==> config.mk <==
export PLATFORM = asap7
export DESIGN_NAME = fact_req_ctrl
export DESIGN_NICKNAME = d
export VERILOG_FILES = /design/src/rtl/fact_pkg.sv /design/src/rtl/fact_tmo_cnt.sv /design/src/rtl/fact_req_ctrl.sv
export SDC_FILE = /design/constraint.sdc
export NUM_CORES = 1
export LEC_CHECK = 0
export ABC_AREA = 1
export BUFFER_PORTS_ARGS = -buffer_cell BUFx2_ASAP7_75t_R
export CORE_AREA = 1.2 1.2 8.5 12.3
export CORNER = BC
export CTS_CLUSTER_DIAMETER = 5
export DETAILED_ROUTE_END_ITERATION = 16
export DIE_AREA = 0 0 9.7 13.5
export GPL_ROUTABILITY_DRIVEN = 1
export PLACE_DENSITY = 0.89
export RECOVER_POWER = 100
export SKIP_LAST_GASP = 1
export SLEW_MARGIN = 20
export SYNTH_ARGS = -nofsm -noshare
export SYNTH_HDL_FRONTEND = slang
export SYNTH_SLANG_ARGS = --single-unit
==> constraint.sdc <==
# times in ps, capacitances in fF
create_clock -name clk -period 190 [get_ports clk]
set_input_delay 9.5 -clock clk [delete_from_list [all_inputs] [get_ports clk]]
set_output_delay 9.5 -clock clk [all_outputs]
set_load 2 [all_outputs]
==> src/rtl/fact_pkg.sv <==
// Shared types and default constants for the factorial request controller.
//   fact_state_e : FSM state encoding, also exported on the cs debug port
//   FACT_*       : default parameter values for the controller
package fact_pkg;

    typedef enum logic [1:0] {
        S_IDLE = 2'd0,
        S_GO   = 2'd1,
        S_WAIT = 2'd2,
        S_RESP = 2'd3
    } fact_state_e;

    localparam int FACT_NW    = 4;
    localparam int FACT_RW    = 32;
    localparam int FACT_MAX_N = 12;
    localparam int FACT_TMO   = 64;

endpackage

==> src/rtl/fact_tmo_cnt.sv <==
// Accelerator wait counter.
//   clk, rst_n : clock, async active-low reset
//   clr        : synchronous clear to 0 (takes priority over en)
//   en         : count one cycle of waiting
//   expired    : counter has reached TMO-1
// The counter holds at TMO-1, so it never wraps within one wait.
module fact_tmo_cnt #(
    parameter int TMO = fact_pkg::FACT_TMO
) (
    input  logic clk,
    input  logic rst_n,
    input  logic clr,
    input  logic en,
    output logic expired
);

    localparam int CW = (TMO > 1) ? $clog2(TMO) : 1;
    localparam logic [CW-1:0] LAST = CW'(TMO - 1);

    logic [CW-1:0] cnt;

    assign expired = (cnt == LAST);

    always_ff @(posedge clk or negedge rst_n) begin
        if (!rst_n) begin
            cnt <= '0;
        end else if (clr) begin
            cnt <= '0;
        end else if (en && !expired) begin
            cnt <= cnt + 1'b1;
        end
    end

endmodule

==> src/rtl/fact_req_ctrl.sv <==
// Request controller in front of a factorial accelerator.
//   req_valid/req_ready/req_n        : request channel (operand in)
//   acc_go/acc_n                     : start pulse and operand to accelerator
//   acc_done/acc_result              : accelerator completion
//   rsp_valid/rsp_ready/rsp_result   : response channel
//   rsp_err                          : operand above MAX_N, accelerator not started
//   rsp_tmo                          : accelerator did not answer within TMO cycles
//   busy, cs                         : activity flag and state debug
// All outputs are Moore: decoded from the state and registers only.
module fact_req_ctrl
    import fact_pkg::*;
#(
    parameter int NW    = FACT_NW,
    parameter int RW    = FACT_RW,
    parameter int MAX_N = FACT_MAX_N,
    parameter int TMO   = FACT_TMO
) (
    input  logic          clk,
    input  logic          rst_n,
    input  logic          req_valid,
    output logic          req_ready,
    input  logic [NW-1:0] req_n,
    output logic          acc_go,
    output logic [NW-1:0] acc_n,
    input  logic          acc_done,
    input  logic [RW-1:0] acc_result,
    output logic          rsp_valid,
    input  logic          rsp_ready,
    output logic [RW-1:0] rsp_result,
    output logic          rsp_err,
    output logic          rsp_tmo,
    output logic          busy,
    output logic [1:0]    cs
);

    fact_state_e state, state_nx;
    logic [NW-1:0] n;
    logic          req_ok;
    logic          expired;

    // Operand legality; widened so MAX_N larger than the operand range is fine.
    assign req_ok = ({{(33-NW){1'b0}}, req_n} <= 33'(MAX_N));

    fact_tmo_cnt #(.TMO(TMO)) u_tmo (
        .clk    (clk),
        .rst_n  (rst_n),
        .clr    (state == S_GO),                  // cleared as WAIT is entered
        .en     ((state == S_WAIT) && !acc_done),
        .expired(expired)
    );

    always_ff @(posedge clk or negedge rst_n) begin
        if (!rst_n) state <= S_IDLE;
        else        state <= state_nx;
    end

    always_comb begin
        state_nx = state;
        case (state)
            S_IDLE: if (req_valid) state_nx = req_ok ? S_GO : S_RESP;
            S_GO:   state_nx = S_WAIT;
            // done has priority over expiry in the same cycle
            S_WAIT: if (acc_done || expired) state_nx = S_RESP;
            S_RESP: if (rsp_ready) state_nx = S_IDLE;
            default: state_nx = S_IDLE;
        endcase
    end

    always_ff @(posedge clk or negedge rst_n) begin
        if (!rst_n) begin
            n          <= '0;
            rsp_result <= '0;
            rsp_err    <= 1'b0;
            rsp_tmo    <= 1'b0;
        end else begin
            case (state)
                S_IDLE: begin
                    if (req_valid) begin
                        n <= req_n;
                        if (!req_ok) begin
                            rsp_result <= '0;
                            rsp_err    <= 1'b1;
                            rsp_tmo    <= 1'b0;
                        end
                    end
                end
                S_WAIT: begin
                    if (acc_done) begin
                        rsp_result <= acc_result;
                        rsp_err    <= 1'b0;
                        rsp_tmo    <= 1'b0;
                    end else if (expired) begin
                        rsp_result <= '0;
                        rsp_err    <= 1'b0;
                        rsp_tmo    <= 1'b1;
                    end
                end
                default: ;
            endcase
        end
    end

    assign req_ready = (state == S_IDLE);
    assign acc_go    = (state == S_GO);
    assign rsp_valid = (state == S_RESP);
    assign busy      = (state != S_IDLE);
    assign acc_n     = n;
    assign cs        = state;

endmodule

# ---- After elaboration in Yosys (flattened, before gate mapping)
# Index checks and enable logic that the tools add are counted.
dict set report totals {
  register_bits 46
  latch_bits 0
  mem_bits_rw 0
  rom_bits 0
  input_bits 41
  out_inout_bits 44
  word_cells 51
  memories 0
}
dict set report op_classes {
  addsub 1
  n_mul 0
  div 0
  magnitude_cmp 1
  eq_ne 9
  n_shift 0
  n_mux 22
  n_bitwise 0
  reduce_logical 12
}
# cell n
set ops {}
lappend ops {{32-bit 2-to-1 mux} 4}
lappend ops {{32-bit case mux with 2 select lines} 1}
lappend ops {{6-bit 2-to-1 mux} 2}
lappend ops {{1-bit 2-to-1 mux} 8}
lappend ops {{2-bit 2-to-1 mux} 4}
lappend ops {{2-bit case mux with 4 select lines} 1}
lappend ops {{6-bit by 1-bit adder with 6-bit output (second input constant)} 1}
lappend ops {{6-bit == test (second input constant)} 1}
lappend ops {{2-bit nonzero test} 3}
lappend ops {{2-bit == test (second input constant)} 2}
lappend ops {{4-bit less-or-equal comparator (second input constant)} 1}
lappend ops {{2-bit by 1-bit inequality test with 1-bit output (second input constant)} 2}
lappend ops {{2-bit inequality test (second input constant)} 2}
lappend ops {{1-bit case mux with 2 select lines} 2}
lappend ops {{4-bit AND reduction} 1}
lappend ops {{3-bit inequality test (second input constant)} 1}
lappend ops {{3-bit AND reduction} 1}
lappend ops {{2-bit by 1-bit == test with 1-bit output (second input constant)} 1}
lappend ops {{1-bit logical AND} 2}
lappend ops {{1-bit zero test} 2}
lappend ops {{2-bit zero test} 1}
lappend ops {{2-bit AND reduction} 1}
lappend ops {{1-bit logical OR} 1}

# ---- Logic depth before layout (Yosys ltp)
# Gate-level depths: netlist of run 1.
dict set report logic_depth {
  ltp_word 5
  mapped_depth 9
  ltp_nobuf 6
}

# ---- Modules after synthesis
# A second synthesis of run 1 with hierarchy kept.
dict set report unflattened {
  cells_unflattened 248
  area_unflattened_um2 35.575
}
# mod n_inst cells_per_inst area_per_inst_um2 seq_area_each_um2
set by_module_without_submodules {}
lappend by_module_without_submodules {fact_req_ctrl 1 199 29.087 15.163}
lappend by_module_without_submodules {fact_tmo_cnt 1 49 6.488 2.274}

# ---- Least setup slack after synthesis of run 1
# Ideal clock, no wire load.
dict set report synth_path {
  kind {register to register}
  start {register u_tmo.cnt[0]}
  end {register rsp_result[10]}
  setup_time_ps 15.0
  arrival_ps 158.9
  required_ps 175.0
  slack_ps 16.2
  stages_incl_launch_ff 8
  path_buffers 2
  cell_sequence {DFFASRHQNx1 > NOR2x2 > AND2x2 > AOI21x1 > BUFx6f > BUFx12f > OAI21x1 > NAND2x2}
}
dict set report synth_between {
  elab_chain_cells 3
}
# item line
set synth_lines {}
lappend synth_lines {{start, declared} fact_tmo_cnt.sv:20} ;# logic [CW-1:0] cnt;
lappend synth_lines {{start signal, assigned} fact_tmo_cnt.sv:30} ;# cnt <= cnt + 1'b1;
lappend synth_lines {{6-bit == test} fact_tmo_cnt.sv:22} ;# assign expired = (cnt == LAST);
lappend synth_lines {{3-bit inequality test (no line)} -}
lappend synth_lines {{4-bit AND reduction (no line)} -}
lappend synth_lines {{end signal, assigned} fact_req_ctrl.sv:89} ;# rsp_result <= acc_result;
lappend synth_lines {{end, declared} fact_req_ctrl.sv:29} ;# output logic [RW-1:0] rsp_result,
# No other way between the ends.
# A chain may end at the register's enable or synchronous reset.

# ---- Final worst setup path of run 1
dict set report layout_path {
  start {register state[0] (netlist: cs[0])}
  end {register rsp_result[19]}
}
dict set report layout_between {
  elab_chain_cells 3
}
# item line
set layout_lines {}
lappend layout_lines {{start, declared} fact_req_ctrl.sv:36} ;# fact_state_e state, state_nx;
lappend layout_lines {{start signal, assigned} fact_req_ctrl.sv:54} ;# else state <= state_nx;
lappend layout_lines {{2-bit == test / 2-bit zero test (equally long branches)} fact_req_ctrl.sv:76} ;# case (state)
lappend layout_lines {{3-bit inequality test (no line), or another cell as far along} -}
lappend layout_lines {{4-bit AND reduction (no line)} -}
# Parallel ways exist; a longest one is shown, timed or not.

==> results.md, run 1 <==
- Register area: 17.4 sq um
- Placed Area: 49.4 sq um
- Slew Limit Fails: 0
- PD cells: 35500 nW/um^2
- Vias in the first global route: between 3000 and 4000
- Hold Vio Cnt, Final: 1
- Routed M4 length: around 69 um
- Share of flip-flops with an asynchronous set or reset: 100%
- CTS Buf Count: 5
- Core Area: 78.1 sq um
- Setup total negative slack: 0 ps
- Pre-antenna DRT Iters: 4
- Max-Cap Viols: 0
- Clock sinks: 46
- CTS tree: built
- Critical Path Fanout Max: 22
- Post-synthesis sequential area ratio: 43.3%
- Slew HR: approximately half
- Total track usage: 8.33%
- Clk root buf: BUFx4
- Setup violations, final: 0
- Failing checks: hold timing
- H-tree levels: 2
- Measured slew at the worst slew-check pin: 163 ps
- First-pass GRT wire length: 1.41 mm
- Reg clk slew, reported paths: 22 ps
- CP Data Arrival Time: about 220 ps
- Worst EP required: 223 ps
- LEAKAGE: 27.9 nW
- CP endpoint kind: flop
- HPWL Detailed: 599 um
- Total power: 0.00199 W
- Clock Path Buffers: 2
- Clock Latency Late Sink: approximately 45 ps
- Row count: 40
- Cell area after synthesis: 40.2 sq um
- Multi-input gate area: 18.3 sq um
- GPL Wtd Cong: around 0.56
- Fin area: 56.2 sq um
- IO buf count: 84
- WL final: 851 um
- Routed Antenna Nets: 0
- Cells after synthesis: 275
- Fmax: about 5400 MHz
- Vias per std cell: 5.29
- CP Launch Type: flop
- Die ar.: between 100 and 150 sq um
- # DRC: 0
- Worst hold path type: primary input to asynchronous set/reset pin
- Synth cell types: 25
- Setup crit start: cs[0]$_DFFE_PN0P_
- Final period utilization: 98.2%
- Post_cts resized: 0
- Tmin final: 187 ps
- Starting Density: 51.5%
- Initial DRC Count: 52
- RSZ-0062 raised after global routing: no
- Placement Setup Slack: approximately 11 ps
- Global route overflow: 0
- DRT M2 WL: ~250 um
- Largest net degree at the start of global routing: 47
- M3 Wirelength: ~470 um
- I/O Pins: 85
- Via count: roughly 3000
- Die W: 9.70 um
- Worst hold margin: -1.27 ps
- VDD IR max: 8770 uV
- Nets: approximately 530
- Mean routed wirelength per cell: 1.50 um
- ANT cells: 0
- Syn_area_per_cell: 0.146 sq um
- Reg2reg start: cs[0]$_DFFE_PN0P_
- Die H: 13.5 um
- Yosys warnings: 1
- Layout Skew: 3.54 ps
- Type of the worst setup path: flop to flop
- Area growth, synth to finish: 39.6%
- Main synth FF type: DFFASRHQNx1
- Seq cells post-synth: 46
- Share of cells above drive strength 1: 46.5%
- Fill count: 372
- Final critical-path setup slack: 3.41 ps
- Status: finished, violations left
==> path summary, 6_finish.rpt <==
check	endpoint	slack, ps	cells past startpoint
max in group asynchronous	u_tmo.cnt[1]$_DFFE_PN0P_	151	2
worst min-delay path	acc_n[0]$_DFFE_PN0P_	-1	2
worst max-delay path	rsp_result[19]$_DFFE_PN0P_	3	5
worst min register to register	u_tmo.cnt[5]$_DFFE_PN0P_	42	1
worst max register to register	rsp_result[19]$_DFFE_PN0P_	3	5
min in group clk	acc_n[2]$_DFFE_PN0P_	1	4
==> kinds of logic (layout without fill, tap and decap cells) <==
kind of cell,Yosys count,after routing,share of synthesized area [%]
buf+inv,63,231,11.1
flops,46,46,43.3
xor+xnor,4,4,1.59
compound gates,52,52,14.7
other cells,1,46,0.109
simple gates,109,109,29.2
==> where the power goes <==
part	internal, W	leakage [nW]	switching (W)	total, W
Combinational	0.000454	22.2	0.000736	0.00119
Sequential	0.000517	5.06	0.0000740	0.000591
Clock	0.0000759	0.609	0.000135	0.000211
Total	0.00105	27.9	0.000945	0.00199
==> worst max-delay path, stage by stage (launching register included) <==
cell and delay, ps:
DFFASRHQNx1 63, BUFx3 27, AND3x1 25, BUFx6f 22, NAND2x1 16, NAND2x2 11
==> registers in the layout, summed over array words and instances (netlist names) <==
signal,count
rsp_err,1
rsp_result,32
u_tmo.cnt,6
rsp_tmo,1
acc_n,4
cs,2
==> through the flow <==
stage               instances  util, %
finish                    568     71.9
floorplan                 320        -
global route              568     71.9
detailed placement        478     63.3
CTS                       567     71.8
global placement          478     63.3
==> cells in the final DEF (no fill, tap or decap), drive strengths merged <==
master     instances
OAI21             40
OR2                1
TIEHI             46
NOR3               2
INV               52
DFFASRHQN         46
AOI21              7
AO21               5
AND3               1
NAND3              2
NAND2             81
AND2               5
NOR2              16
BUF              179
XOR2               4
OR3                1
==> what timing repair did <==
action | in CTS | in global routing
hold buffers | 81 | 0
setup buffers | 0 | 1
endpoints found under the setup margin | 0 | 2
endpoints found under the hold margin | 85 | 0
==> cells in the mapped netlist, types with 4 or more instances <==
library cell	instances	area [sq um]
NAND2x1	50	4.37
INVx1	47	2.06
DFFASRHQNx1	46	17.4
OAI21x1	40	4.67
NAND2x2	31	4.52
NOR2x1	14	1.22
AOI21x1	7	0.816
AND2x2	5	0.437
AO21x1	5	0.437
BUFx12f	4	1.05
BUFx3	4	0.350
XOR2x2	4	0.642
==> final cells by class <==
class,instances,area share (%)
clock inverter,3,0.519
inverter,49,4.07
timing repair buffer,174,23.1
tie,46,3.58
sequential,46,31.0
clock buffer,5,0.908
tap,80,4.15
multi-input combinational,165,32.6
==> metal layers <==
| layer | GRT usage, % | up-vias | part of all wire, % |
|---|---|---|---|
| M1 | - | 1196 | - |
| M2 | 14.7 | 1566 | 29 |
| M3 | 18.9 | 181 | 55 |
| M4 | 2.54 | 59 | 8.1 |
| M5 | 4.45 | 0 | 7.8 |
| M6 | 0 | 0 | 0 |
| M7 | 0 | - | 0 |
Power figures use the tool's default switching activity.
==> inputs of run 2 (changes only) <==
- BUFFER_PORTS_ARGS: -buffer_cell BUFx2_ASAP7_75t_R -> unset
- DONT_BUFFER_PORTS: unset -> 1
- PLACE_DENSITY: 0.89 -> 0.8
==> results.md, run 2 (synthesis results as in run 1) <==
- Mean routed wirelength per cell: 1.56 um
- CTS tree: built
- Status: complete, no violations
- Starting Density: 51.5%
- Nets: 483
- ANT cells: 0
- Die ar.: roughly 130 sq um
- # DRC: 0
- Clock sinks: 46
- LEAKAGE: 26.3 nW
- Global route overflow: 0
- Layout Skew: 2.13 ps
- Slowest Stage Delay on Critical Path: between 60 and 70 ps
- Clock Path Buffers: 2
- Setup violations, final: 0
- Setup total negative slack: 0 ps
- Worst hold margin: 2.10 ps
- Commonest non-fill, non-tap cell in the layout: BUFx2
- HPWL Detailed: 564 um
- Final period utilization: 98.6%
- WL final: just over 800 um
- Core Area: 78.1 sq um
- I/O Pins: 85
- First-pass GRT wire length: ~1.3 mm
- Max-Cap Viols: 0
- Vias per std cell: ~5.5
- Critical Path Fanout Max: 22
- Measured slew at the worst slew-check pin: 152 ps
- Share of cells above drive strength 1: 41.3%
- Vias in the first global route: 2740
- Reg clk slew, reported paths: 18 ps
- FF-to-FF setup slack: 3 ps
- Hold Vio Cnt, Final: 0
- PD cells: 35800 nW/um^2
- H-tree levels: 2
- Largest net degree at the start of global routing: 47
- Max FFs per register: 32
- Area growth, synth to finish: 32.4%
- CP Cell Sequence: INVx8 -> NOR2x2 -> NAND2x2 -> AOI21x1 -> BUFx10 -> OAI21x1 -> NAND2x2
- RSZ-0062 raised after global routing: yes
- Slew HR: 52.4%
- CP endpoint kind: flop
- IO buf count: 0
- R2R depth: 7
- Pre-antenna DRT Iters: 3
- Type of the worst setup path: flop to flop
- M3 Wirelength: 460 um
- Routed Antenna Nets: 0
- Commonest cells after routing, fill and taps aside: BUFx2 (119), NAND2x1 (49), INVx1 (47)
- Row count: 40
- CP Data Arrival Time: 217 ps
- FF-to-FF End: rsp_result[0]$_DFFE_PN0P_
- Die W: 9.70 um
- Clk root buf: BUFx4
- Post-CTS Setup Inserts: 0
- Tmin final: between 150 and 200 ps
- DRT M2 WL: 231 um
- Routed M4 length: 78 um
- Clock Latency Late Sink: about 42 ps
- Worst hold path type: primary input to asynchronous set/reset pin
- Initial DRC Count: 36
- Slew Limit Fails: 0
- Total track usage: roughly 7.7%
- CTS Buf Count: 5
- GPL Wtd Cong: 0.549
- Worst EP required: 219 ps
- Reg with most FFs: rsp_result
- Fmax: 5340 MHz
- Die H: approximately 14 um
- Setup crit start: cs[0]$_DFFE_PN0P_
- VDD IR max: 9210 uV
- Via count: 2860
- Slowest CP cell: DFFASRHQNx1
- Cell mode on critical path: NAND2x2
- Reg2reg start: cs[0]$_DFFE_PN0P_
- CP Launch Type: flop
[run 2: per-stage QoR]
stage | cell area (sq um) | util, % | power, W | instances | setup slack (ps)
after floorplan | 42.2 | - | 0.00156 | 320 | 16.2
after detailed placement | 43.4 | 55.6 | 0.00159 | 396 | 10.1
after CTS | 51.9 | 66.4 | 0.00190 | 506 | 6.63
after global placement | 43.4 | 55.6 | 0.00157 | 396 | 13.5
final | 53.3 | 68.2 | 0.00191 | 523 | 2.65
after global routing | 53.3 | 68.2 | 0.00198 | 523 | 0.612
[run 2: what timing repair did]
action                                  CTS  global route
endpoints found under the hold margin    88            10
gates resized for setup                   0             3
endpoints found under the setup margin    0            13
hold buffers                            102            17
[run 2: report_power, final]
group	switching, W	internal [W]
clock	0.000113	0.000134
sequential	0.0000801	0.000518
combinational	0.000701	0.000362
total	0.000894	0.00101
[run 2: worst max-delay path: cells and delay by family (launching register included)]
kind / cells / cell delay (ps)
AO/OA/AOI/OAI: 2 / 30
buffers and inverters: 2 / 34
flip-flops: 1 / 65
AND/OR/NAND/NOR: 3 / 32
[run 2: worst max path at each step]
stage | to | cells past startpoint
after floorplan | rsp_result[10]$_DFFE_PN0P_ | 7
after global placement | rsp_result[26]$_DFFE_PN0P_ | 7
after detailed placement | rsp_result[22]$_DFFE_PN0P_ | 7
after CTS | rsp_result[14]$_DFFE_PN0P_ | 6
after global routing | rsp_result[8]$_DFFE_PN0P_ | 7
final | rsp_result[0]$_DFFE_PN0P_ | 7
[run 2: layer usage]
metal | up-vias | track usage (%) | part of all wire [%]
M5 | 0 | 3.18 | 5.7
M1 | 1106 | - | -
M3 | 178 | 17.8 | 56
M7 | - | 0 | 0
M2 | 1523 | 13.5 | 28
M6 | 0 | 0 | 0
M4 | 53 | 2.90 | 9.5
[run 2: cell type report]
class | count | area, sq um
Sequential cell | 46 | 17.4
Tie cell | 46 | 2.01
Multi-Input combinational cell | 165 | 18.4
Timing Repair Buffer | 129 | 9.81
Tap cell | 80 | 2.33
Inverter | 49 | 2.29
Fill cell | 379 | 24.9
Clock buffer | 8 | 1.04
